File: src/rtl/note_judge.sv
// rtl/note_judge.sv - judges red/blue button presses against the loader's judge-position notes
// Keeps score, combo and max combo, and pulses delete back to the loader on every hit.
module note_judge #(
  parameter logic [19:0] DEBOUNCE_CYCLES = 20'd999999,
  parameter logic [2:0]  PERFECT_MAX_OFS = 3'd2,
  parameter logic [3:0]  PERFECT_PTS     = 4'd3,
  parameter logic [3:0]  GOOD_PTS        = 4'd1
) (
  input  logic        clk,
  input  logic        rst,
  input  logic        red_button,
  input  logic        blue_button,
  input  logic        note_R_judge,
  input  logic        note_B_judge,
  input  logic [2:0]  offset,
  input  logic        finish,
  output logic        delete,
  output logic [1:0]  grade,
  output logic [15:0] score,
  output logic [7:0]  combo,
  output logic [7:0]  max_combo
);

  typedef enum logic [1:0] {IDLE, PLAY, DONE} state_t;

  localparam logic [1:0] GRADE_MISS    = 2'd1;
  localparam logic [1:0] GRADE_GOOD    = 2'd2;
  localparam logic [1:0] GRADE_PERFECT = 2'd3;

  state_t      state, state_next;
  logic [1:0]  raw, sync1, sync2, level, press;
  logic [19:0] cnt [2];
  logic        note_r_q, note_b_q, flag_r, flag_b;
  logic        fall_r, fall_b, hit_r, hit_b, hit, wrong, miss, perfect;
  logic [3:0]  pts;
  logic [16:0] score_sum;
  logic [7:0]  combo_inc;

  assign raw = {blue_button, red_button};

  // Index 0 is red, index 1 is blue; press fires on the cycle a new high level is accepted.
  always_ff @(posedge clk or posedge rst) begin
    if (rst) begin
      sync1  <= '0;
      sync2  <= '0;
      level  <= '0;
      press  <= '0;
      cnt[0] <= '0;
      cnt[1] <= '0;
    end else begin
      sync1 <= raw;
      sync2 <= sync1;
      for (int i = 0; i < 2; i++) begin
        press[i] <= 1'b0;
        if (sync2[i] == level[i]) begin
          cnt[i] <= '0;
        end else if (cnt[i] == DEBOUNCE_CYCLES - 20'd1) begin
          cnt[i]   <= '0;
          level[i] <= sync2[i];
          press[i] <= sync2[i];
        end else begin
          cnt[i] <= cnt[i] + 20'd1;
        end
      end
    end
  end

  always_ff @(posedge clk or posedge rst) begin
    if (rst) state <= IDLE;
    else     state <= state_next;
  end

  always_comb begin
    state_next = state;
    case (state)
      IDLE:    if (note_R_judge || note_B_judge) state_next = PLAY;
      PLAY:    if (finish) state_next = DONE;
      DONE:    if (!finish) state_next = IDLE;
      default: state_next = IDLE;
    endcase
  end

  always_comb begin
    fall_r    = note_r_q & ~note_R_judge;
    fall_b    = note_b_q & ~note_B_judge;
    hit_r     = press[0] & ~press[1] & note_R_judge & ~flag_r;
    hit_b     = press[1] & ~press[0] & note_B_judge & ~flag_b;
    hit       = hit_r | hit_b;
    wrong     = (press[0] | press[1]) & ~hit;
    miss      = (fall_r & ~flag_r) | (fall_b & ~flag_b);
    perfect   = (offset <= PERFECT_MAX_OFS);
    pts       = perfect ? PERFECT_PTS : GOOD_PTS;
    score_sum = {1'b0, score} + {13'd0, pts};
    combo_inc = (combo == 8'hFF) ? 8'hFF : combo + 8'd1;
  end

  // A hit and a miss in the same cycle: the hit scores, then the miss zeroes combo.
  always_ff @(posedge clk or posedge rst) begin
    if (rst) begin
      note_r_q  <= 1'b0;
      note_b_q  <= 1'b0;
      flag_r    <= 1'b0;
      flag_b    <= 1'b0;
      delete    <= 1'b0;
      grade     <= '0;
      score     <= '0;
      combo     <= '0;
      max_combo <= '0;
    end else begin
      note_r_q <= note_R_judge;
      note_b_q <= note_B_judge;
      delete   <= 1'b0;
      if (fall_r) flag_r <= 1'b0;
      if (fall_b) flag_b <= 1'b0;
      if (state == IDLE && state_next == PLAY) begin
        grade     <= '0;
        score     <= '0;
        combo     <= '0;
        max_combo <= '0;
      end else if (state == PLAY) begin
        if (hit) begin
          delete <= 1'b1;
          grade  <= perfect ? GRADE_PERFECT : GRADE_GOOD;
          score  <= score_sum[16] ? 16'hFFFF : score_sum[15:0];
          combo  <= combo_inc;
          if (combo_inc > max_combo) max_combo <= combo_inc;
          if (hit_r) flag_r <= 1'b1;
          if (hit_b) flag_b <= 1'b1;
        end
        if (wrong || miss) begin
          grade <= GRADE_MISS;
          combo <= '0;
        end
      end
    end
  end

endmodule
File: config.mk
export PLATFORM = asap7
export DESIGN_NAME = note_judge
export DESIGN_NICKNAME = d
export VERILOG_FILES = /design/src/rtl/note_judge.sv
export SDC_FILE = /design/constraint.sdc
export NUM_CORES = 1
export LEC_CHECK = 0
export ABC_AREA = 1
export BUFFER_PORTS_ARGS = -buffer_cell BUFx2_ASAP7_75t_R
export CAP_MARGIN = 20
export CORE_ASPECT_RATIO = 0.7
export CORE_MARGIN = 2
export CORE_UTILIZATION = 50
export CORNER = WC
export CTS_CLUSTER_DIAMETER = 10
export DETAILED_ROUTE_END_ITERATION = 6
export GPL_ROUTABILITY_DRIVEN = 0
export PLACE_DENSITY = 0.78
export SETUP_SLACK_MARGIN = 40.0
export SLEW_MARGIN = 20
export SYNTH_ARGS = -nofsm -noshare
export SYNTH_HDL_FRONTEND = slang
export SYNTH_SLANG_ARGS = --single-unit
File: constraint.sdc
# times in ps, capacitances in fF
create_clock -name clk -period 1030 [get_ports clk]
set_input_delay 51.5 -clock clk [delete_from_list [all_inputs] [get_ports clk]]
set_output_delay 51.5 -clock clk [all_outputs]
set_load 2 [all_outputs]
==> results by group, run 1 <==
Synth
  • Synth top area share: around 44%
  • Most area-hungry cell type in the Yosys netlist: DFFASRHQNx1
  • Avg Inst Size Synth: between 0.1 and 0.15 sq um
  • Post-synth cell types: 34
  • Ranking of synthesized cells by area: DFFASRHQNx1 44%, NAND2x1 5.9%, INVx1 5.9%
  • Post-Syn Area: around 77 sq um
  • Synth Warn #: 1
  • Post-synthesis register bit count: 89
  • Post-synthesis sequential area ratio: between 40% and 50%
  • Syn Inst Count: 560

Power
  • VDD IR max: ~0.62 mV
  • Total Power: between 0.0001 and 0.00015 W
  • Pwr dens: about 1400 mW/mm^2
  • Static Leak: around 950 nW

Clock tree
  • CTS sink cnt: 89
  • # resized after CTS: 0
  • Post-CTS Setup Inserts: 0
  • CTS tree: built
  • Root buffer cell: BUFx4
  • CTS Buf Count: 9
  • Clock Latency Late Sink: ~95 ps
  • Bufs on Longest Clock Path: 2
  • CTS Hold Buffers Added: 11
  • Clk slew on worst S/H paths: about 41 ps
  • CTS H-tree lvls: 3

Final layout
  • Layout area overhead: 15.2%
  • Layout fillers: 772
  • Final Net Count: 719
  • Ant diodes: 0
  • Commonest non-fill, non-tap cell in the layout: INVx1
  • Share of post-route cells with drive strength above 1: between 20% and 30%
  • Commonest cells after routing, fill and taps aside: 102 x INVx1, 89 x DFFASRHQNx1, 89 x TIEHIx1
  • Fin cells: just under 800

Timing
  • Setup tns final: 0 ps
  • Max Freq: roughly 1500 MHz
  • Max-slew headroom: about 29%
  • Final hold vios: 0
  • Period utilization: between 60% and 70%
  • Slew Limit Fails: 0
  • Clock skew: between 7 and 8 ps
  • RSZ-0062 raised after global routing: false
  • Slew @ Worst Pin: roughly 230 ps
  • Final min period: 661 ps
  • Setup-failing EPs final: 0
  • Hold slack: 4.76 ps

Floorplanning
  • Die X: 18.8 um
  • Initial core utilization: a little over half
  • Site Rows: 37
  • Die height: ~14 um
  • Ports: 45
  • Core footprint: roughly 150 sq um
  • Die ar.: about 270 sq um

Global route
  • Largest net degree at the start of global routing: 56
  • First-pass GRT wire length: between 2000 and 2500 um
  • Vias in the first global route: roughly 4700
  • Total track usage: 5.97%
  • Gr ovfl total: 0

Worst setup path
  • CP endpoint kind: flop
  • Crit Path Class: flop to flop
  • Critical Path RT: approximately 1100 ps
  • Worst-path fanout max: 15
  • Slowest CP cell: NAND2x1
  • Critical path, cell by cell: INVx1 > AND4x1 > NOR2x1 > OR3x1 > NAND2x1 > AOI21x1 > AND2x2 > AO21x1
  • Critical path's top delay family: simple AND/OR/NAND/NOR gates
  • Crit path buf inv count: 1
  • CP max stage delay: around 150 ps
  • Critical Path AT: 752 ps
  • Type of origin of the critical path: flop

Run
  • Max-cap viol count: 0

Drt
  • DRC: 0
  • Avg WL per Cell: roughly 1.7 um
  • Post-route ant nets: 0
  • Total Wirelength: 1320 um
  • Initial DRC Count: between 100 and 150
  • DR vias: about 5000
  • Via-to-Cell Ratio: 6.48
  • DR pass1 iterations: 4

Placement
  • Placed insts: around 760
  • Port Buffers: 44
  • Final HPWL DP: between 1000 and 1500 um

Hold path
  • Hold WC Path Type: primary input to flop

Outcome
  • Status: finished clean
## flip-flops by register name, summed over array words and instances (netlist names), 2 cells and up
register	count
sync1	2
level	2
combo	8
grade	2
cnt	40
sync2	2
state	2
score	16
press	2
max_combo	8
## metal layers
layer / share of wire, % / wire length (um) / vias up / track usage, %
M3: 49 / 647 / 259 / 12.0
M6: 0 / 0 / 0 / 0
M5: 1.3 / 17 / 0 / 1.00
M4: 7.4 / 98 / 31 / 1.57
M7: 0 / 0 / - / 0
M2: 42 / 558 / 2805 / 14.4
M1: - / - / 2007 / -
## cell families after synthesis
| kind of cell | Yosys count | synth area share (%) |
|---|---|---|
| flip-flops | 89 | 43.9 |
| AO/OA/AOI/OAI | 111 | 16.0 |
| buffers and inverters | 121 | 7.50 |
| other | 1 | 0.0569 |
| adder cells (fa/ha/maj) | 1 | 0.266 |
| XOR/XNOR | 16 | 3.36 |
| AND/OR/NAND/NOR | 221 | 28.9 |
## worst min-delay path: stages
cell and delay, ps:
BUFx2 23, BUFx2 29, AND3x1 25
## cell usage after synthesis (all sizes together)
master,count
TIEHI,1
AO21,28
AOI21,21
OAI21,30
NOR2,54
OR2,4
FA,1
NOR3,6
XNOR2,3
OAI22,7
AO32,4
AND4,8
BUF,10
AO22,10
OA21,11
INV,111
XOR2,13
OR4,7
DFFASRHQN,89
OR3,6
NAND3,15
NAND2,59
AND2,21
OR5,1
AND3,36
AND5,4
## metrics by stage
step                      setup slack (ps)  util [%]  cell area, sq um
after floorplan                        469         -              80.7
after global placement                 391      58.0              85.4
after detailed placement               375      58.0              85.4
after CTS                              372      59.8              88.1
after global routing                   350      60.1              88.5
final                                  369      60.1              88.5
## final timing paths
kind	start	to	slack, ps	cells past startpoint
max in group asynchronous	rst	level[1]	809	5
setup / recovery	press[1]	grade[0]	369	8
min in group asynchronous	rst	cnt[31]	20	3
hold / removal	finish	state[1]	5	3
hold reg to reg	sync1[0]	sync2[0]	67	1
setup reg to reg	press[1]	grade[0]	369	8
## report_power, final
part           leakage, nW  switching (W)   total, W  internal (W)
sequential             167     0.00000159  0.0000502     0.0000485
clock                 33.0      0.0000271  0.0000515     0.0000243
combinational          748      0.0000152  0.0000219    0.00000602
## area by class of cell
type	instances	area, sq um	share of cell area, %
Tie cell	89	3.89	4.40
Multi-Input combinational cell	349	37.3	42.1
Inverter	111	5.04	5.70
Timing Repair Buffer	59	4.51	5.09
Sequential cell	89	33.7	38.1
Clock buffer	14	1.68	1.89
Clock inverter	2	0.204	0.231
Tap cell	74	2.16	2.44
No activity file was read; power rests on OpenSTA's default activity.
==> run 2: changes to the inputs <==
ABC_AREA = 0   (was 1)
PLACE_DENSITY = 0.81   (was 0.78)
clock period = 550 ps   (was 1030 ps; I/O delays follow)
==> results by group, run 2 <==
Worst setup path
  • Critical path, cell by cell: INVx2 > FAx1 > OR4x1 > OR4x1 > OR3x1 > OR4x1 > OR3x1 > OR2x2 > OA211x2
  • Critical Path AT: around 670 ps
  • Worst-path fanout max: 3
  • Crit path buf inv count: 1
  • CP max stage delay: about 100 ps
  • Crit Path Class: flop to flop
  • Critical path's top delay family: simple AND/OR/NAND/NOR gates
  • Most common cell on crit path: OR4x1
  • CP endpoint kind: flop
  • Critical Path RT: around 640 ps
  • Slowest CP cell: DFFASRHQNx1
  • Type of origin of the critical path: flop
  • Reg-to-reg slack, setup: -25 ps

Hold path
  • Hold WC Path Type: primary input to flop

Synth
  • Post-Syn Area: roughly 73 sq um
  • Avg Inst Size Synth: 0.144 sq um
  • Post-synth cell types: 34
  • Commonest cells in the synthesized netlist: 89 x DFFASRHQNx1, 63 x INVx1, 50 x AND3x1
  • Async set-reset flop share out of synthesis: 100%
  • Syn Inst Count: a little over 500
  • Top_reg_cell synth: DFFASRHQNx1
  • Synth Warn #: 1
  • Most frequent cell after synthesis: DFFASRHQNx1
  • Most area-hungry cell type in the Yosys netlist: DFFASRHQNx1
  • Post-synthesis sequential area ratio: between 40% and 50%
  • Post-synthesis register bit count: between 80 and 90
  • Ranking of synthesized cells by area: DFFASRHQNx1 47%, AND3x1 6.0%, NAND2x1 4.7%
  • Synth top area share: between 40 and 50%

Clock tree
  • Bufs on Longest Clock Path: 2
  • CTS sink cnt: between 80 and 90
  • CTS Buf Count: 9
  • Clock Latency Late Sink: approximately 94 ps
  • Root buffer cell: BUFx4
  • Clk slew on worst S/H paths: about 40 ps
  • CTS H-tree lvls: 3
  • CTS tree: built

Timing
  • Period utilization: 104%
  • Slew @ Worst Pin: approximately 110 ps
  • Final hold vios: 0
  • Max Freq: approximately 1700 MHz
  • Setup tns final: -182 ps
  • Setup-failing EPs final: 16
  • Slew Limit Fails: 0
  • Max-slew headroom: 64.3%
  • RSZ-0062 raised after global routing: true
  • Worst setup margin: -24.7 ps
  • Hold slack: between 6 and 7 ps
  • Clock skew: a little under 7 ps
  • Final min period: 575 ps

Floorplanning
  • Ports: 45
  • Die ar.: between 200 and 300 sq um
  • Die height: between 10 and 15 um
  • Core footprint: roughly 140 sq um
  • Site Rows: 36
  • Die X: between 15 and 20 um
  • Initial core utilization: 52.1%

Drt
  • Initial DRC Count: 120
  • Avg WL per Cell: around 1.8 um
  • Via-to-Cell Ratio: 6.89
  • DR vias: approximately 5700
  • Post-route ant nets: 0
  • Total Wirelength: between 1000 and 1500 um
  • DRC: 0
  • DR pass1 iterations: 5

Power
  • VDD IR max: around 1.5 mV
  • Static Leak: approximately 1100 nW
  • Pwr dens: 2420 mW/mm^2

Global route
  • Gr ovfl total: 0
  • Largest net degree at the start of global routing: a little over 70
  • Total track usage: 6.78%
  • First-pass GRT wire length: ~2400 um
  • Vias in the first global route: between 5000 and 6000

Final layout
  • Max reg flops: 40
  • Largest reg by FF count: cnt
  • Largest registers: cnt: 40 flops, score: 16 flops
  • Share of post-route cells with drive strength above 1: 36.9%
  • Layout area overhead: 26.5%
  • Final Net Count: 755
  • Commonest non-fill, non-tap cell in the layout: BUFx2
  • Fin cells: between 800 and 900
  • Ant diodes: 0
  • Commonest cells after routing, fill and taps aside: 139 x BUFx2, 89 x DFFASRHQNx1, 89 x TIEHIx1
  • Design Area, Final: between 90 and 100 sq um

Placement
  • Final HPWL DP: 1090 um
  • Placed insts: 757
  • Post-Place Worst Slack: -26.1 ps
  • Port Buffers: 44
  • Placement-stage cell area: between 80 and 90 sq um

Run
  • Max-cap viol count: 0

Outcome
  • Status: finished with violations
  • Failing checks: setup timing
[run 2: cell types whose count changed in the layout (fill, tap and decap cells not counted), moves of 9 or more]
cell      before  now
NOR2x1        47   12
OA211x2        0    9
AND3x1        35   49
AOI21x1       21    6
BUFx3          0   16
OAI21x1       30   17
NAND2x1       52   38
AOI211x1       0    9
INVx1        102   60
BUFx2         59  139
NAND3x1       14    0
OR2x2          4   18
OR3x1          6   29
[run 2: area by class of cell]
| class | instances | area, sq um |
|---|---|---|
| Timing Repair Buffer | 165 | 13.3 |
| Clock buffer | 10 | 0.991 |
| Multi-Input combinational cell | 327 | 34.5 |
| Tap cell | 72 | 2.10 |
| Clock inverter | 5 | 0.394 |
| Fill cell | 675 | 47.3 |
| Tie cell | 89 | 3.89 |
| Sequential cell | 89 | 33.7 |
| Inverter | 63 | 2.83 |
[run 2: power by group]
group / switching (W) / internal [W]
combinational: 0.0000312 / 0.0000190
clock: 0.0000498 / 0.0000278
sequential: 0.00000241 / 0.0000910
[run 2: final timing paths]
path	start	to	depth (start not counted)
hold / removal	blue_button	sync1[1]	4
setup / recovery	score[0]	score[14]	9
setup reg to reg	score[0]	score[14]	9
max in group asynchronous	rst	cnt[21]	8
min in group asynchronous	rst	cnt[26]	5
hold reg to reg	sync1[0]	sync2[0]	1
[run 2: logic make-up (layout without fill, tap and decap cells)]
family / count (synthesis) / in the layout / synth area share, %
AOI/OAI and AO/OA: 109 / 109 / 18.1
xor gates and xnor gates: 14 / 14 / 3.10
adders and majority gates: 1 / 1 / 0.281
buffers and inverters: 88 / 243 / 6.43
DFF: 89 / 89 / 46.5
other: 1 / 89 / 0.0603
and+or+nand+nor: 202 / 203 / 25.5
[run 2: timing repair]
action	in CTS	in global routing
resized for setup	13	15
endpoints found under the hold margin	78	15
endpoints found under the setup margin	39	45
pin swaps	31	22
cloned	0	1
hold buffers	16	2
setup buffers	14	13
[run 2: metal layers]
layer,part of all wire [%],wire [um],track usage (%),vias up
M6,0,0,0,0
M5,1.7,25,1.14,0
M3,51,758,14.0,364
M7,0,0,0,-
M1,-,-,-,2123
M2,38,569,15.9,3124
M4,9.7,145,1.85,42
[run 2: worst register-to-register path, stage delays in order, from the launching register on]
cell and delay [ps]:
DFFASRHQNx1 105, INVx2 26, FAx1 34, OR4x1 65, OR4x1 62, OR3x1 52, OR4x1 74, OR3x1 63
OR2x2 45, OA211x2 49
[run 2: metrics by stage]
| stage | power [W] | util (%) |
|---|---|---|
| 4_1_cts | 0.000221 | 64.4 |
| 6_report | 0.000222 | 66.0 |
| 3_5_place_dp | 0.000143 | 61.5 |
| 3_3_place_gp | 0.000142 | 61.5 |
| 5_1_grt | 0.000230 | 66.0 |
| 2_1_floorplan | 0.000135 | - |
==> run 3: changes to the inputs <==
CORE_UTILIZATION = 55   (was 50)
PLACE_DENSITY = 0.87   (was 0.81)
==> results by group, run 3 (synthesized netlist as in run 2, its figures left out) <==
Global route
  • Gr ovfl total: 0
  • Vias in the first global route: 5142
  • Largest net degree at the start of global routing: 73
  • Total track usage: ~7.4%
  • First-pass GRT wire length: roughly 2400 um

Floorplanning
  • Ports: between 40 and 50
  • Die X: approximately 18 um
  • Core footprint: between 100 and 150 sq um
  • Site Rows: 34
  • Die height: approximately 14 um
  • Die ar.: roughly 240 sq um
  • Initial core utilization: between 50% and 60%

Drt
  • Avg WL per Cell: around 1.8 um
  • WL M4: between 150 and 200 um
  • Via-to-Cell Ratio: between 6 and 7
  • DRC: 0
  • Post-route ant nets: 0
  • Routed wl M3: 763 um
  • M2 WL: between 500 and 600 um
  • Total Wirelength: 1500 um
  • DR vias: 5621
  • Initial DRC Count: 123
  • DR pass1 iterations: 4
  • DR top layer: M5

Final layout
  • Max reg flops: 40
  • Final Net Count: between 700 and 800
  • Largest registers: cnt: 40 flops, score: 16 flops
  • Commonest non-fill, non-tap cell in the layout: BUFx2
  • Largest reg by FF count: cnt
  • Final core occ: 73.3%
  • Share of post-route cells with drive strength above 1: 36.2%
  • Fin cells: between 800 and 900
  • Ant diodes: 0
  • Layout area overhead: 26.7%
  • Commonest cells after routing, fill and taps aside: 137 x BUFx2, 89 x DFFASRHQNx1, 89 x TIEHIx1

Power
  • Internal cell power: 0.000149 W
  • Comb power frac: 22.1%
  • Reg power frac: 39.9%
  • Clock network power share: around two fifths
  • VDD IR max: about 1.4 mV
  • Sw Ratio: between 30% and 40%
  • Pwr dens: roughly 2600 mW/mm^2
  • Total Power: 0.000235 W
  • Net Sw Power: 0.0000846 W
  • Static Leak: between 1000 and 1500 nW

Placement
  • Final HPWL DP: approximately 1100 um
  • Placed insts: approximately 750
  • Post-Place Worst Slack: -31.4 ps
  • Port Buffers: 44

Timing
  • Period utilization: 104%
  • Final min period: approximately 570 ps
  • Slew Limit Fails: 0
  • Hold slack: around 6 ps
  • Slew @ Worst Pin: about 110 ps
  • Max Freq: approximately 1700 MHz
  • Max-slew headroom: between 60% and 70%
  • Final hold vios: 0
  • RSZ-0062 raised after global routing: true
  • Setup-failing EPs final: 17
  • Clock skew: about 7.5 ps
  • Worst setup margin: -22.1 ps

Clock tree
  • CTS Buf Count: 9
  • Bufs on Longest Clock Path: 2
  • CTS H-tree lvls: 3
  • CTS tree: built
  • Clock Latency Late Sink: ~96 ps
  • CTS sink cnt: just under 90
  • Root buffer cell: BUFx4
  • Clk slew on worst S/H paths: roughly 41 ps

Hold path
  • Hold WC Path Type: primary input to flop

Worst setup path
  • Critical Path RT: about 650 ps
  • CP endpoint kind: flop
  • Worst-path fanout max: 3
  • Critical Path AT: ~670 ps
  • Crit Path Class: flop to flop
  • Type of origin of the critical path: flop
  • Reg-to-reg slack, setup: -22 ps

Outcome
  • Failing checks: setup timing
  • Status: finished with violations

Run
  • Max-cap viol count: 0
## run 3: cell count changes in the layout (fill, tap and decap cells not counted), sizes merged
cell / delta
INV: -2
## run 3: path summary, 6_finish.rpt
path | cells past startpoint | startpoint | endpoint
min in group asynchronous | 5 | rst | score[3]
max in group asynchronous | 7 | rst | combo[5]
hold reg to reg | 1 | sync1[1] | sync2[1]
setup reg to reg | 9 | score[0] | score[14]
hold / removal | 4 | red_button | sync1[0]
setup / recovery | 9 | score[0] | score[14]
## run 3: timing repair
item | CTS | global route
gates resized for setup | 9 | 17
pin swaps | 18 | 18
hold buffers | 16 | 3
hold endpoints to repair | 80 | 16
cloned | 0 | 1
setup buffers | 15 | 15
endpoints found under the setup margin | 39 | 47
## run 3: per-layer routing
layer	vias up	track usage [%]
M1	2118	-
M7	-	0
M6	0	0
M3	395	15.3
M2	3069	17.0
M4	39	2.16
M5	0	1.19
## run 3: cell type report
| class | instances | area [sq um] |
|---|---|---|
| Clock buffer | 13 | 1.44 |
| Tap cell | 68 | 1.98 |
| Sequential cell | 89 | 33.7 |
| Multi-Input combinational cell | 327 | 34.5 |
| Timing Repair Buffer | 162 | 13.3 |
| Inverter | 63 | 2.83 |
| Tie cell | 89 | 3.89 |
| Clock inverter | 3 | 0.277 |
| Fill cell | 596 | 33.5 |
## run 3: through the flow
stage / cell area [sq um] / TNS, ps
3_3_place_gp: 84.9 / -176
3_5_place_dp: 84.9 / -316
2_1_floorplan: 76.6 / -1289
6_report: 91.9 / -152
4_1_cts: 89.4 / -78.6
5_1_grt: 91.9 / -460
## run 3: worst max-delay path, stage by stage (launching register included)
cell and delay (ps):
DFFASRHQNx1 106, INVx2 25, FAx1 33, OR4x1 66, OR4x1 62, OR3x1 54, OR4x1 72, OR3x1 62
OR2x2 44, OA211x2 49
## run 3: power by group through the flow
stage | logic (W) | clock network (W) | registers (W)
global placement | 0.0000451 | 0 | 0.0000963
detailed placement | 0.0000460 | 0 | 0.0000964
CTS | 0.0000490 | 0.0000893 | 0.0000936
finish | 0.0000519 | 0.0000895 | 0.0000938
floorplan | 0.0000382 | 0 | 0.0000969
global route | 0.0000547 | 0.0000939 | 0.0000939
